## src/rtl/alu_cmd_sequencer_if.sv

```systemverilog
// Command/result handshake bundle between instruction source, sequencer and ALU.
// Optional ALU_FLAGS_EN adds the res_zero/res_neg status signals.
interface alu_cmd_sequencer_if #(
    parameter int unsigned WIDTH = 16
);
    logic             cmd_valid;
    logic             cmd_ready;
    logic [3:0]       cmd_op;
    logic [WIDTH-1:0] cmd_a;
    logic [WIDTH-1:0] cmd_b;
    logic             cmd_use_acc;
    logic [11:0]      alu_sel;
    logic [WIDTH-1:0] alu_a;
    logic [WIDTH-1:0] alu_b;
    logic [WIDTH-1:0] alu_result;
    logic             res_valid;
    logic             res_ready;
    logic [WIDTH-1:0] res_data;
    logic [WIDTH-1:0] acc;
    logic             busy;
`ifdef ALU_FLAGS_EN
    logic             res_zero;
    logic             res_neg;
`endif

    modport master (
        output cmd_valid, cmd_op, cmd_a, cmd_b, cmd_use_acc, alu_result, res_ready,
        input  cmd_ready, alu_sel, alu_a, alu_b, res_valid, res_data, acc, busy
`ifdef ALU_FLAGS_EN
        , input res_zero, res_neg
`endif
    );

    modport slave (
        input  cmd_valid, cmd_op, cmd_a, cmd_b, cmd_use_acc, alu_result, res_ready,
        output cmd_ready, alu_sel, alu_a, alu_b, res_valid, res_data, acc, busy
`ifdef ALU_FLAGS_EN
        , output res_zero, res_neg
`endif
    );
endinterface

```

## src/rtl/alu_cmd_sequencer.sv

```systemverilog
// Command front-end for the combinational ALU: decode, operand hold, result capture.
// Define ALU_FLAGS_EN to add registered res_zero/res_neg flags.
module alu_cmd_sequencer #(
    parameter int unsigned WIDTH   = 16,
    parameter int unsigned ALU_LAT = 1
) (
    input logic             clk,
    input logic             rst,
    alu_cmd_sequencer_if.slave bus
);
    typedef enum logic [1:0] {IDLE, EXEC, DONE} state_t;

    localparam logic [3:0] LAT = 4'(ALU_LAT);

    state_t           state, state_nx;
    logic [3:0]       cnt;
    logic [11:0]      sel_q;
    logic [WIDTH-1:0] a_q, b_q, res_q, acc_q;
    logic [11:0]      dec;
    logic             accept, capture, is_clear;
`ifdef ALU_FLAGS_EN
    logic             zero_q, neg_q;
`endif

    function automatic logic [11:0] decode(input logic [3:0] op);
        case (op)
            4'b0000: decode = 12'h001;
            4'b0001: decode = 12'h002;
            4'b0010: decode = 12'h004;
            4'b0011: decode = 12'h008;
            4'b0100: decode = 12'h010;
            4'b0101: decode = 12'h020;
            4'b0110: decode = 12'h040;
            4'b1000: decode = 12'h080;
            4'b1001: decode = 12'h100;
            4'b1010: decode = 12'h200;
            4'b1011: decode = 12'h400;
            default: decode = 12'h800;
        endcase
    endfunction

    assign dec      = decode(bus.cmd_op);
    assign is_clear = dec[11];
    assign accept   = (state == IDLE) && bus.cmd_valid;
    assign capture  = (state == EXEC) && (cnt == 4'd1);

    always_ff @(posedge clk or posedge rst) begin
        if (rst) state <= IDLE;
        else     state <= state_nx;
    end

    always_comb begin
        state_nx = state;
        case (state)
            IDLE: if (bus.cmd_valid) state_nx = is_clear ? DONE : EXEC;
            EXEC: if (capture)       state_nx = DONE;
            DONE: if (bus.res_ready) state_nx = IDLE;
            default:                 state_nx = IDLE;
        endcase
    end

    always_ff @(posedge clk or posedge rst) begin
        if (rst) begin
            cnt    <= '0;
            sel_q  <= '0;
            a_q    <= '0;
            b_q    <= '0;
            res_q  <= '0;
            acc_q  <= '0;
`ifdef ALU_FLAGS_EN
            zero_q <= 1'b0;
            neg_q  <= 1'b0;
`endif
        end else if (accept) begin
            a_q <= bus.cmd_use_acc ? acc_q : bus.cmd_a;
            b_q <= bus.cmd_b;
            if (is_clear) begin
                // CLEAR completes at the accepting edge; the ALU is never selected.
                sel_q  <= '0;
                res_q  <= '0;
                acc_q  <= '0;
`ifdef ALU_FLAGS_EN
                zero_q <= 1'b1;
                neg_q  <= 1'b0;
`endif
            end else begin
                sel_q <= dec;
                cnt   <= LAT;
            end
        end else if (state == EXEC) begin
            cnt <= cnt - 4'd1;
            if (capture) begin
                sel_q  <= '0;
                res_q  <= bus.alu_result;
                acc_q  <= bus.alu_result;
`ifdef ALU_FLAGS_EN
                zero_q <= (bus.alu_result == '0);
                neg_q  <= bus.alu_result[WIDTH-1];
`endif
            end
        end
    end

    // cmd_ready is masked by rst so every output reads 0 while reset is held.
    assign bus.cmd_ready = (state == IDLE) && !rst;
    assign bus.res_valid = (state == DONE);
    assign bus.busy      = (state != IDLE);
    assign bus.alu_sel   = sel_q;
    assign bus.alu_a     = a_q;
    assign bus.alu_b     = b_q;
    assign bus.res_data  = res_q;
    assign bus.acc       = acc_q;
`ifdef ALU_FLAGS_EN
    assign bus.res_zero  = zero_q;
    assign bus.res_neg   = neg_q;
`endif
endmodule

```

## src/flat_wrapper.sv

```systemverilog
// flat-port wrapper written by rule: the top's interface ports become plain ports
module alu_cmd_sequencer_flat 
#(
    parameter int unsigned WIDTH   = 16,
    parameter int unsigned ALU_LAT = 1
)
  (clk, rst, bus_cmd_valid, bus_cmd_op, bus_cmd_a, bus_cmd_b, bus_cmd_use_acc, bus_alu_result, bus_res_ready, bus_cmd_ready, bus_alu_sel, bus_alu_a, bus_alu_b, bus_res_valid, bus_res_data, bus_acc, bus_busy);
  alu_cmd_sequencer_if #(.WIDTH(WIDTH)) bus_i ();
  input logic clk;
  input logic rst;
  input wire logic [$bits(bus_i.cmd_valid)-1:0] bus_cmd_valid;
  input wire logic [$bits(bus_i.cmd_op)-1:0] bus_cmd_op;
  input wire logic [$bits(bus_i.cmd_a)-1:0] bus_cmd_a;
  input wire logic [$bits(bus_i.cmd_b)-1:0] bus_cmd_b;
  input wire logic [$bits(bus_i.cmd_use_acc)-1:0] bus_cmd_use_acc;
  input wire logic [$bits(bus_i.alu_result)-1:0] bus_alu_result;
  input wire logic [$bits(bus_i.res_ready)-1:0] bus_res_ready;
  output wire logic [$bits(bus_i.cmd_ready)-1:0] bus_cmd_ready;
  output wire logic [$bits(bus_i.alu_sel)-1:0] bus_alu_sel;
  output wire logic [$bits(bus_i.alu_a)-1:0] bus_alu_a;
  output wire logic [$bits(bus_i.alu_b)-1:0] bus_alu_b;
  output wire logic [$bits(bus_i.res_valid)-1:0] bus_res_valid;
  output wire logic [$bits(bus_i.res_data)-1:0] bus_res_data;
  output wire logic [$bits(bus_i.acc)-1:0] bus_acc;
  output wire logic [$bits(bus_i.busy)-1:0] bus_busy;
  assign bus_i.cmd_valid = bus_cmd_valid;
  assign bus_i.cmd_op = bus_cmd_op;
  assign bus_i.cmd_a = bus_cmd_a;
  assign bus_i.cmd_b = bus_cmd_b;
  assign bus_i.cmd_use_acc = bus_cmd_use_acc;
  assign bus_i.alu_result = bus_alu_result;
  assign bus_i.res_ready = bus_res_ready;
  assign bus_cmd_ready = bus_i.cmd_ready;
  assign bus_alu_sel = bus_i.alu_sel;
  assign bus_alu_a = bus_i.alu_a;
  assign bus_alu_b = bus_i.alu_b;
  assign bus_res_valid = bus_i.res_valid;
  assign bus_res_data = bus_i.res_data;
  assign bus_acc = bus_i.acc;
  assign bus_busy = bus_i.busy;
  alu_cmd_sequencer #(.WIDTH(WIDTH), .ALU_LAT(ALU_LAT)) u_core (.clk(clk), .rst(rst), .bus(bus_i));
endmodule
```

## config.mk

```make
export PLATFORM = ihp-sg13g2
export DESIGN_NAME = alu_cmd_sequencer_flat
export DESIGN_NICKNAME = d
export VERILOG_FILES = /design/src/rtl/alu_cmd_sequencer_if.sv /design/src/rtl/alu_cmd_sequencer.sv /design/src/flat_wrapper.sv
export SDC_FILE = /design/constraint.sdc
export NUM_CORES = 1
export LEC_CHECK = 0
export ABC_AREA = 0
export BUFFER_PORTS_ARGS = -buffer_cell sg13g2_buf_2
export CORE_MARGIN = 30
export CORE_UTILIZATION = 40
export DETAILED_ROUTE_END_ITERATION = 7
export GPL_TIMING_DRIVEN = 0
export PLACE_DENSITY = 0.69
export SLEW_MARGIN = 25
export SYNTH_ARGS = -nofsm -noshare
export SYNTH_HDL_FRONTEND = slang
export SYNTH_SLANG_ARGS = --single-unit
export TNS_END_PERCENT = 5
```

## constraint.sdc

```tcl
create_clock -name clk -period 2.2 [get_ports clk]
set_clock_uncertainty 0.05 [all_clocks]
set_input_delay 0.33 -clock clk [delete_from_list [all_inputs] [get_ports clk]]
set_output_delay 0.33 -clock clk [all_outputs]
set_load 0.01 [all_outputs]
```

==> reports/metrics.cfg, run 1 <==
[floorplan]
die_h_um=176
die_x_um=176
ios=136
core_sq_um=13100
tap_cells=0
start_util=0.409
num_rows=30
dieArea_sq_um=30800

[yosys]
syn_area_sq_um=5350
synthCells=305
syn_area_per_cell_sq_um=17.5
ys_types=25
synth_nets=362
ys.flop_type=dfrbpq_1
ys_seq_area_frac=0.595
yosys_warnings=1
ys_seq_elements=65

[placed_design]
dpl.cell_count=462
place_congestion=0.565
place_hpwl_um=12000
port_buffers=133

[clock_tree]
cts_root_buf=buf_4
cts_buffers=17
h-tree-depth=4
clk_pin_slew_ns=0.03
cts_tree=built
hold_buffers=0
clock_latency_ns=0.33
cts_resized=0
clock_sinks=65
cts.path.max_buffers=2
post-cts-setup-buffer-count=0

[worst_setup_path]
worstSetupEndpointType=flop
worstPathArrival_ns=1.71
r2r_slack_ns=0.65
crit_fanout=8
r2r_start=u_core.state[1]
critPathRequiredTime_ns=2.36
critPathLaunchType=flop
critical_path.startpoint=u_core.state[1]
criticalPathCategory=reg -> reg

[finish]
layout_common_cells=buf_2 (133), dfrbpq_1 (65), buf_1 (55)
finalNonFillerCells=494
nets=538
synthToLayoutAreaGrowth_pct=34.7
mostFrequentLayoutCell=buf_2
insertedDiodeCount=0
drive_above_1_share=0.312
final_core_util=0.551

[job]
max_cap_violations=0

[sta]
relSlewSlack=0.803
drv_fanout=1
final_hold_viol_count=0
fin_setup_tns_ns=0
finalSetupViolCount=0
finalCritPeriodShare=0.705
worst_pin_slew_ns=0.495
clock.fmax_mhz=645
rsz0062_at_grt=false
final.min_clock_period_ns=1.55
slew_violations=0

[global_route]
grt_max_degree=17
grt_pass1_wl_um=20800
track_usage=0.0627
grt_pass1_vias=2801
antenna_found_initial=0
overflow=0

[route]
antenna_left=0
route.metal3.wl_um=6590
drt-metal2-wl_um=7650
drt_pass1_iterations=4
vias=2680
drt_iter0_markers=125
wl_metal4_um=177
finalWirelength_um=14400
wl_per_cell_um=29.2
drt-vias-per-instance=5.43
drc=0

[status]
violations=fanout limit
status=complete, but fails checks

[power]
p_sw_frac=0.268
switchingPower_w=0.00128
pwr-share-seq=0.517
cellPowerDensity_nw_per_um2=665
p_comb_frac=0.291
peakVddDrop_uv=10000
p_clk_frac=0.192
p_int_w=0.00351
leakagePower_nw=407

[hold_path]
hold_class=in -> reg
worstHoldStart=bus_alu_result[12]

synth_stat cells (2+ instances only):
cell       n  share of area
nor2b_1   18          0.031
nand2b_1   8          0.014
o21ai_1   40          0.068
buf_1     31          0.042
inv_1     22          0.022
mux2_1    17          0.058
nor4_1     2         0.0041
nand2_1   40          0.054
nand4_1    2         0.0041
nand3_1   16          0.027
a21oi_1   18          0.031
nor2_1    10          0.014
nor3_1     5         0.0085
dfrbpq_1  65           0.60
final cells by class:
| type | instances | area (sq um) |
|---|---|---|
| plain buffers | 33 | 263 |
| clock buffers | 17 | 392 |
| clock inverters | 15 | 81.6 |
| fillers | 755 | 5860 |
| inverters | 22 | 120 |
| multi-input cells | 184 | 1770 |
| flip-flops and latches | 65 | 3180 |
| tie cells | 1 | 7.26 |
| repair buffers | 157 | 1380 |
cells by family after synthesis:
| group | count (synthesis) | synth area share |
|---|---|---|
| muxes | 17 | 0.0577 |
| and+or+nand+nor | 107 | 0.171 |
| xor gates and xnor gates | 1 | 0.00271 |
| other | 1 | 0.00136 |
| AOI/OAI and AO/OA | 59 | 0.100 |
| DFF | 65 | 0.595 |
| buffers and inverters | 55 | 0.0716 |
sequential cells by signal, indices dropped and copies added (netlist names):
register             cells
u_core.bus.alu_a        16
u_core.bus.alu_b        16
u_core.bus.res_data     16
u_core.bus.alu_sel      11
u_core.cnt               4
u_core.state             2
worst paths after layout:
path	end	depth (start not counted)
max	u_core.bus.res_data[0]	7
min	u_core.bus.res_data[12]	3
max reg2reg	u_core.bus.res_data[0]	7
min reg2reg	u_core.bus.alu_a[6]	2
max in group asynchronous	u_core.bus.alu_b[0]	5
min in group asynchronous	u_core.cnt[1]	3
through the flow:
stage	power, W	setup slack (ns)	instance area, sq um	hold WS (ns)
finish	0.00479	0.649	7200	0.110
global placement	0.00385	0.00279	6560	0.222
detailed placement	0.00392	0.496	6730	0.226
CTS	0.00485	0.618	7200	0.0946
floorplan	0.00317	0.475	5350	0.237
global route	0.00505	0.482	7200	0.0877
worst max-delay path, stage by stage (launching register included):
cell and delay [ns]:
dfrbpq_1 0.21, nand2b_2 0.18, nor4_2 0.34, mux2_1 0.20, buf_4 0.12, buf_8 0.08, buf_1 0.16, o21ai_1 0.09
metal layers:
layer / vias to the layer above / global-route usage / share of wire
Metal4: 0 / 0 / 0.012
Metal2: 1223 / 0.155 / 0.53
Metal5: - / 0 / 0
Metal3: 47 / 0.102 / 0.46
Metal1: 1410 / - / -
power groups by stage:
stage | logic (W) | registers [W] | clock network [W]
after floorplan | 0.000630 | 0.00254 | 0
after global placement | 0.00136 | 0.00249 | 0
after detailed placement | 0.00142 | 0.00250 | 0
after CTS | 0.00143 | 0.00249 | 0.000935
after global routing | 0.00155 | 0.00252 | 0.000986
final | 0.00139 | 0.00248 | 0.000919
Note: power is estimated with default switching activity, not from simulation.
==> run 2, diff against run 1 <==
ABC_AREA = 1   (was 0)
PLACE_DENSITY = 0.71   (was 0.69)
clock period = 1.3 ns   (was 2.2 ns; I/O delays follow)
==> reports/metrics.cfg, run 2 <==
[finish]
fill_cells=714  ; was 755
layout_common_cells=buf_2 (138), dfrbpq_1 (65), buf_1 (51)  ; was buf_2 (133), dfrbpq_1 (65), buf_1 (55)
final_cell_area_sq_um=7690  ; was 7200 sq um
mostFrequentLayoutCell=buf_2  ; unchanged
nets=570  ; was 538
drive_above_1_share=0.314  ; was 0.312
insertedDiodeCount=0  ; unchanged
final_core_util=0.591  ; was 0.551
synthToLayoutAreaGrowth_pct=44.6  ; was 34.7%

[clock_tree]
cts_buffers=17  ; unchanged
h-tree-depth=4  ; unchanged
clk_pin_slew_ns=0.03  ; about the same
clock_latency_ns=0.33  ; about the same
cts_tree=built  ; unchanged
cts.path.max_buffers=2  ; unchanged
cts_root_buf=buf_4  ; unchanged
clock_sinks=65  ; unchanged

[floorplan]
start_util=0.409  ; about the same
num_rows=30  ; unchanged
core_sq_um=13000  ; was 13100 sq um
die_h_um=175  ; was 176 um
ios=136  ; unchanged
dieArea_sq_um=30700  ; was 30800 sq um
tap_cells=0  ; unchanged
die_x_um=175  ; was 176 um

[route]
antenna_left=0  ; unchanged
wl_per_cell_um=29.7  ; was 29.2 um
drc=0  ; unchanged
drt-vias-per-instance=5.43  ; about the same
finalWirelength_um=15600  ; was 14400 um
drt_iter0_markers=148  ; was 125
vias=2855  ; was 2680
drt_pass1_iterations=4  ; unchanged

[status]
violations=fanout limit  ; unchanged
status=complete, but fails checks  ; unchanged

[power]
pwr-share-seq=0.513  ; was 0.517
leakagePower_nw=385  ; was 407 nW
p_sw_frac=0.263  ; was 0.268
p_clk_frac=0.199  ; was 0.192
cellPowerDensity_nw_per_um2=1020  ; was 665 nW/um^2
switchingPower_w=0.00205  ; was 0.00128 W
p_comb_frac=0.287  ; was 0.291
peakVddDrop_uv=13200  ; was 10000 uV
p_int_w=0.00576  ; was 0.00351 W

[sta]
rsz0062_at_grt=false  ; unchanged
relSlewSlack=0.905  ; was 0.803
clock.fmax_mhz=842  ; was 645 MHz
final.min_clock_period_ns=1.19  ; was 1.55 ns
postLayoutSetupSlackWorst_ns=0.113  ; was 0.649 ns
fin_setup_tns_ns=0  ; unchanged
holdWs_ns=0.00981  ; was 0.110 ns
finalSetupViolCount=0  ; unchanged
slew_violations=0  ; unchanged
drv_fanout=1  ; unchanged
worst_pin_slew_ns=0.239  ; was 0.495 ns
finalCritPeriodShare=0.913  ; was 0.705
final_hold_viol_count=0  ; unchanged

[yosys]
synthTopCellsByArea=dfrbpq_1 (60%), nand2_1 (6.5%), mux2_1 (5.5%)  ; was dfrbpq_1 (60%), o21ai_1 (6.8%), mux2_1 (5.8%)
ys_seq_elements=65  ; unchanged
yosys.cell_count.top_type=dfrbpq_1  ; unchanged
ys_types=21  ; was 25
synth_top_area_share=0.599  ; was 0.595
synth_comb_area_leader=simple AND/OR/NAND/NOR gates  ; unchanged
synthCells=305  ; unchanged
synth_mux_area_frac=0.0546  ; was 0.0577
ys.flop_type=dfrbpq_1  ; unchanged
synth.largest_area_cell=dfrbpq_1  ; unchanged
synth_compound_area_frac=0.0819  ; was 0.100
synthTopCellsByCount=dfrbpq_1 (65), nand2_1 (48), nand3_1 (32)  ; was dfrbpq_1 (65), nand2_1 (40), o21ai_1 (40)
ys_seq_area_frac=0.599  ; was 0.595
synth-xor-area-share=0.00273  ; was 0.00271
syn_area_sq_um=5320  ; was 5350 sq um
synthSimpleGateAreaFrac=0.198  ; was 0.171
synth_nets=362  ; unchanged
yosys_warnings=1  ; unchanged
syn_area_per_cell_sq_um=17.4  ; was 17.5 sq um

[placed_design]
port_buffers=133  ; unchanged
place_hpwl_um=12500  ; was 12000 um
place_congestion=0.557  ; was 0.565
pre_cts_slack_ns=-0.0944  ; was 0.496 ns
place_area_sq_um=6710  ; was 6730 sq um

[worst_setup_path]
critPathLaunchType=flop  ; unchanged
worstSetupEndpointType=flop  ; unchanged
criticalPathCategory=reg -> reg  ; unchanged
worstPathArrival_ns=1.33  ; was 1.71 ns
critPathRequiredTime_ns=1.44  ; was 2.36 ns
crit_fanout=8  ; unchanged

[hold_path]
hold_class=in -> reg  ; unchanged

[global_route]
antenna_found_initial=0  ; unchanged
grt_pass1_vias=2856  ; was 2801
overflow=0  ; unchanged
grt_pass1_wl_um=22200  ; was 20800 um
grt_max_degree=17  ; unchanged
track_usage=0.0671  ; was 0.0627

[job]
max_cap_violations=0  ; unchanged

[run 2: cell count changes in the layout (fill, tap and decap cells not counted), sizes merged, moves of 11 or more]
cell,change
inv,-11
dlygate4sd3,+30
nor2,+16
nor2b,-16
nand3,+16
[run 2: cell families after synthesis]
group / Yosys count
buf+inv: 44
simple gates: 130
flops: 65
mux: 16
xor+xnor: 1
compound gates: 48
other cells: 1
[run 2: path summary, 6_finish.rpt]
| check | startpoint | end | slack (ns) | cells past startpoint |
|---|---|---|---|---|
| min | bus_res_ready | u_core.state[1] | 0.01 | 3 |
| min in group asynchronous | rst | u_core.state[1] | 0.18 | 3 |
| max in group asynchronous | rst | u_core.bus.alu_a[2] | 0.32 | 6 |
| max reg2reg | u_core.state[1] | u_core.bus.alu_sel[9] | 0.11 | 8 |
| max | u_core.state[1] | u_core.bus.alu_sel[9] | 0.11 | 8 |
| min reg2reg | u_core.bus.alu_sel[0] | u_core.bus.alu_sel[0] | 0.25 | 2 |
[run 2: cell type report]
class | instances | area (sq um) | area share
clock inverter | 15 | 81.6 | 0.0106
sequential | 65 | 3180 | 0.414
buffer | 33 | 269 | 0.0349
multi-input combinational | 195 | 1800 | 0.234
clock buffer | 17 | 392 | 0.0510
inverter | 11 | 65.3 | 0.00849
tie | 1 | 7.26 | 0.000944
timing repair buffer | 189 | 1900 | 0.247
[run 2: worst max-delay path, stage by stage (launching register included)]
cell and delay (ns):
dfrbpq_1 0.21, nor2_2 0.06, nand2_2 0.05, buf_4 0.10
buf_2 0.13, buf_2 0.13, buf_4 0.14, nand3_1 0.11
o21ai_1 0.06
[run 2: power groups by stage]
| stage | clock network [W] | logic, W | registers [W] |
|---|---|---|---|
| 2_1_floorplan | 0 | 0.00101 | 0.00410 |
| 3_3_place_gp | 0 | 0.00209 | 0.00401 |
| 3_5_place_dp | 0 | 0.00219 | 0.00404 |
| 4_1_cts | 0.00157 | 0.00225 | 0.00402 |
| 5_1_grt | 0.00167 | 0.00248 | 0.00408 |
| 6_report | 0.00156 | 0.00225 | 0.00401 |
[run 2: timing repair]
action,in CTS,in global routing
hold endpoints to repair,18,12
hold buffers,18,12
endpoints found under the setup margin,11,14
pin swaps,0,2
resized for setup,2,2
setup buffers,0,1
[run 2: metrics by stage]
step	total power, W	std cells
2_1_floorplan	0.00511	305
3_3_place_gp	0.00610	438
3_5_place_dp	0.00623	463
4_1_cts	0.00784	513
5_1_grt	0.00823	526
6_report	0.00781	526
[run 2: per-layer routing]
layer,part of all wire,wire length [um],GRT usage,vias up
Metal5,0,0,0,-
Metal4,0.028,435,0.00231,0
Metal3,0.37,5760,0.0869,57
Metal2,0.60,9440,0.192,1330
Metal1,-,-,-,1468
==> run 3, diff against run 2 <==
CTS_BUF_LIST = sg13g2_buf_4   (was unset)
==> reports/metrics.cfg, run 3 (same netlist as run 2, synthesis figures left out) <==
[worst_setup_path]
criticalPathCategory=reg -> reg  ; unchanged
r2r_slack_ns=0.13  ; was 0.11 ns
worstPathArrival_ns=1.27  ; was 1.33 ns
worstSetupEndpointType=flop  ; unchanged
crit_cells=8  ; unchanged
crit_family=buffers and inverters  ; unchanged
critPathLaunchType=flop  ; unchanged
critical_path.startpoint=u_core.state[1]  ; unchanged
crit_path_top_delay_cell=dfrbpq_1  ; unchanged
r2r-end=u_core.bus.alu_sel[9]  ; unchanged
max_stage_delay_ns=0.21  ; about the same
crit_buf_inv=4  ; unchanged
critPathRequiredTime_ns=1.39  ; was 1.44 ns
crit_end=u_core.bus.alu_sel[9]  ; unchanged
crit_fanout=8  ; unchanged
path_cells=nor2_2, nand2_2, buf_4, buf_2, buf_2, buf_4, nand3_1, o21ai_1  ; unchanged
r2r_cells=8  ; unchanged
r2r_start=u_core.state[1]  ; unchanged

[power]
p_total_w=0.00719  ; was 0.00781 W
p_clk_frac=0.141  ; was 0.199
p_int_w=0.00526  ; was 0.00576 W
pwr-share-seq=0.557  ; was 0.513
leakagePower_nw=405  ; was 385 nW
p_sw_frac=0.269  ; was 0.263
cellPowerDensity_nw_per_um2=1020  ; about the same
p_comb_frac=0.302  ; was 0.287
peakVddDrop_uv=10500  ; was 13200 uV
switchingPower_w=0.00193  ; was 0.00205 W

[global_route]
busiest_layer=Metal2  ; unchanged
overflow=0  ; unchanged
use_metal2=0.184  ; was 0.192
antenna_found_initial=0  ; unchanged
track_usage=0.0652  ; was 0.0671
use_metal3=0.0876  ; was 0.0869
grt_pass1_vias=2764  ; was 2856
grt_max_degree=17  ; unchanged
grt_pass1_wl_um=21500  ; was 22200 um
grt_use_metal4=0  ; was 0.00231

[clock_tree]
clock_latency_ns=0.27  ; was 0.33 ns
cts_root_buf=buf_4  ; unchanged
cts_tree=built  ; unchanged
clock_sinks=65  ; unchanged
cts.path.max_buffers=2  ; unchanged
cts_buffers=17  ; unchanged
h-tree-depth=4  ; unchanged
clk_pin_slew_ns=0.04  ; was 0.03 ns

[floorplan]
die_x_um=175  ; unchanged
die_h_um=175  ; unchanged
start_util=0.409  ; unchanged
core_sq_um=13000  ; unchanged
dieArea_sq_um=30700  ; unchanged
tap_cells=0  ; unchanged
num_rows=30  ; unchanged
ios=136  ; unchanged

[job]
max_cap_violations=0  ; unchanged

[sta]
clock.fmax_mhz=851  ; was 842 MHz
final.min_clock_period_ns=1.17  ; was 1.19 ns
finalCritPeriodShare=0.904  ; was 0.913
slew_violations=0  ; unchanged
finalSetupViolCount=0  ; unchanged
drv_fanout=1  ; unchanged
relSlewSlack=0.902  ; was 0.905
worst_pin_slew_ns=0.247  ; was 0.239 ns
final_hold_viol_count=0  ; unchanged
rsz0062_at_grt=false  ; unchanged

[finish]
layout_common_cells=buf_2 (138), dfrbpq_1 (65), buf_1 (51)  ; unchanged
nets=541  ; was 570
synthToLayoutAreaGrowth_pct=32.9  ; was 44.6%
final_core_util=0.544  ; was 0.591
mostFrequentLayoutCell=buf_2  ; unchanged
drive_above_1_share=0.332  ; was 0.314
insertedDiodeCount=0  ; unchanged
final_cell_area_sq_um=7070  ; was 7690 sq um
fill_cells=769  ; was 714

[route]
wl_per_cell_um=29.9  ; was 29.7 um
drc=0  ; unchanged
drt_pass1_iterations=4  ; unchanged
finalWirelength_um=14900  ; was 15600 um
drt_iter0_markers=131  ; was 148
drt-vias-per-instance=5.38  ; was 5.43
vias=2676  ; was 2855
antenna_left=0  ; unchanged

[status]
violations=fanout limit  ; unchanged
status=complete, but fails checks  ; unchanged

[placed_design]
place_hpwl_um=12500  ; unchanged
port_buffers=133  ; unchanged
place_area_sq_um=6710  ; unchanged
place_congestion=0.557  ; unchanged

[hold_path]
hold_class=in -> reg  ; unchanged

[run 3: routing by layer]
| metal | vias up | part of all wire | routed length [um] |
|---|---|---|---|
| Metal1 | 1413 | - | - |
| Metal2 | 1223 | 0.61 | 9090 |
| Metal3 | 40 | 0.38 | 5590 |
| Metal4 | 0 | 0.013 | 192 |
| Metal5 | - | 0 | 0 |
[run 3: worst reg2reg max path, stage by stage (launching register included)]
cell	delay, ns
dfrbpq_1	0.21
nor2_2	0.06
nand2_2	0.06
buf_4	0.11
buf_2	0.13
buf_2	0.13
buf_4	0.14
nand3_1	0.11
o21ai_1	0.06
[run 3: per-stage QoR]
| step | cells | worst slack (ns) | hold slack, ns | setup TNS (ns) |
|---|---|---|---|---|
| after floorplan | 305 | 0.284 | 0.234 | 0 |
| after global placement | 438 | -0.0248 | 0.235 | -0.708 |
| after detailed placement | 463 | -0.0944 | 0.241 | -0.888 |
| after CTS | 495 | 0.0342 | 0.0231 | 0 |
| after global routing | 497 | 0.0161 | 0.00850 | 0 |
| final | 497 | 0.125 | 0.0370 | 0 |
[run 3: repair_timing]
action	in CTS	in global routing
hold endpoints to repair	0	1
setup buffers	0	1
pin swaps	0	2
hold buffers	0	1
resized for setup	2	2
gates cloned	0	0
setup endpoints to repair	12	16
[run 3: area by class of cell]
cell class | count | area (sq um) | share of cell area
flip-flops and latches | 65 | 3180 | 0.450
multi-input cells | 195 | 1800 | 0.254
repair buffers | 160 | 1420 | 0.201
plain buffers | 33 | 269 | 0.0380
clock buffers | 17 | 247 | 0.0349
clock inverters | 15 | 81.6 | 0.0115
inverters | 11 | 65.3 | 0.00924
tie cells | 1 | 7.26 | 0.00103
[run 3: worst min-delay path by stage]
stage,cells after the start,slack (ns),to,startpoint
after CTS,3,0.02,u_core.bus.res_data[12],bus_alu_result[12]
after global routing,3,0.009,u_core.bus.res_data[12],bus_alu_result[12]
final,3,0.04,u_core.bus.res_data[12],bus_alu_result[12]
after floorplan,2,0.23,u_core.cnt[2],u_core.cnt[2]
after detailed placement,2,0.24,u_core.bus.alu_sel[7],u_core.bus.alu_sel[7]
after global placement,2,0.24,u_core.bus.alu_sel[7],u_core.bus.alu_sel[7]
[run 3: power by group through the flow]
stage | clock, W | sequential [W] | combinational, W
after floorplan | 0 | 0.00410 | 0.00101
after global placement | 0 | 0.00401 | 0.00209
after detailed placement | 0 | 0.00404 | 0.00219
after CTS | 0.00103 | 0.00401 | 0.00221
after global routing | 0.00112 | 0.00407 | 0.00240
final | 0.00101 | 0.00400 | 0.00217
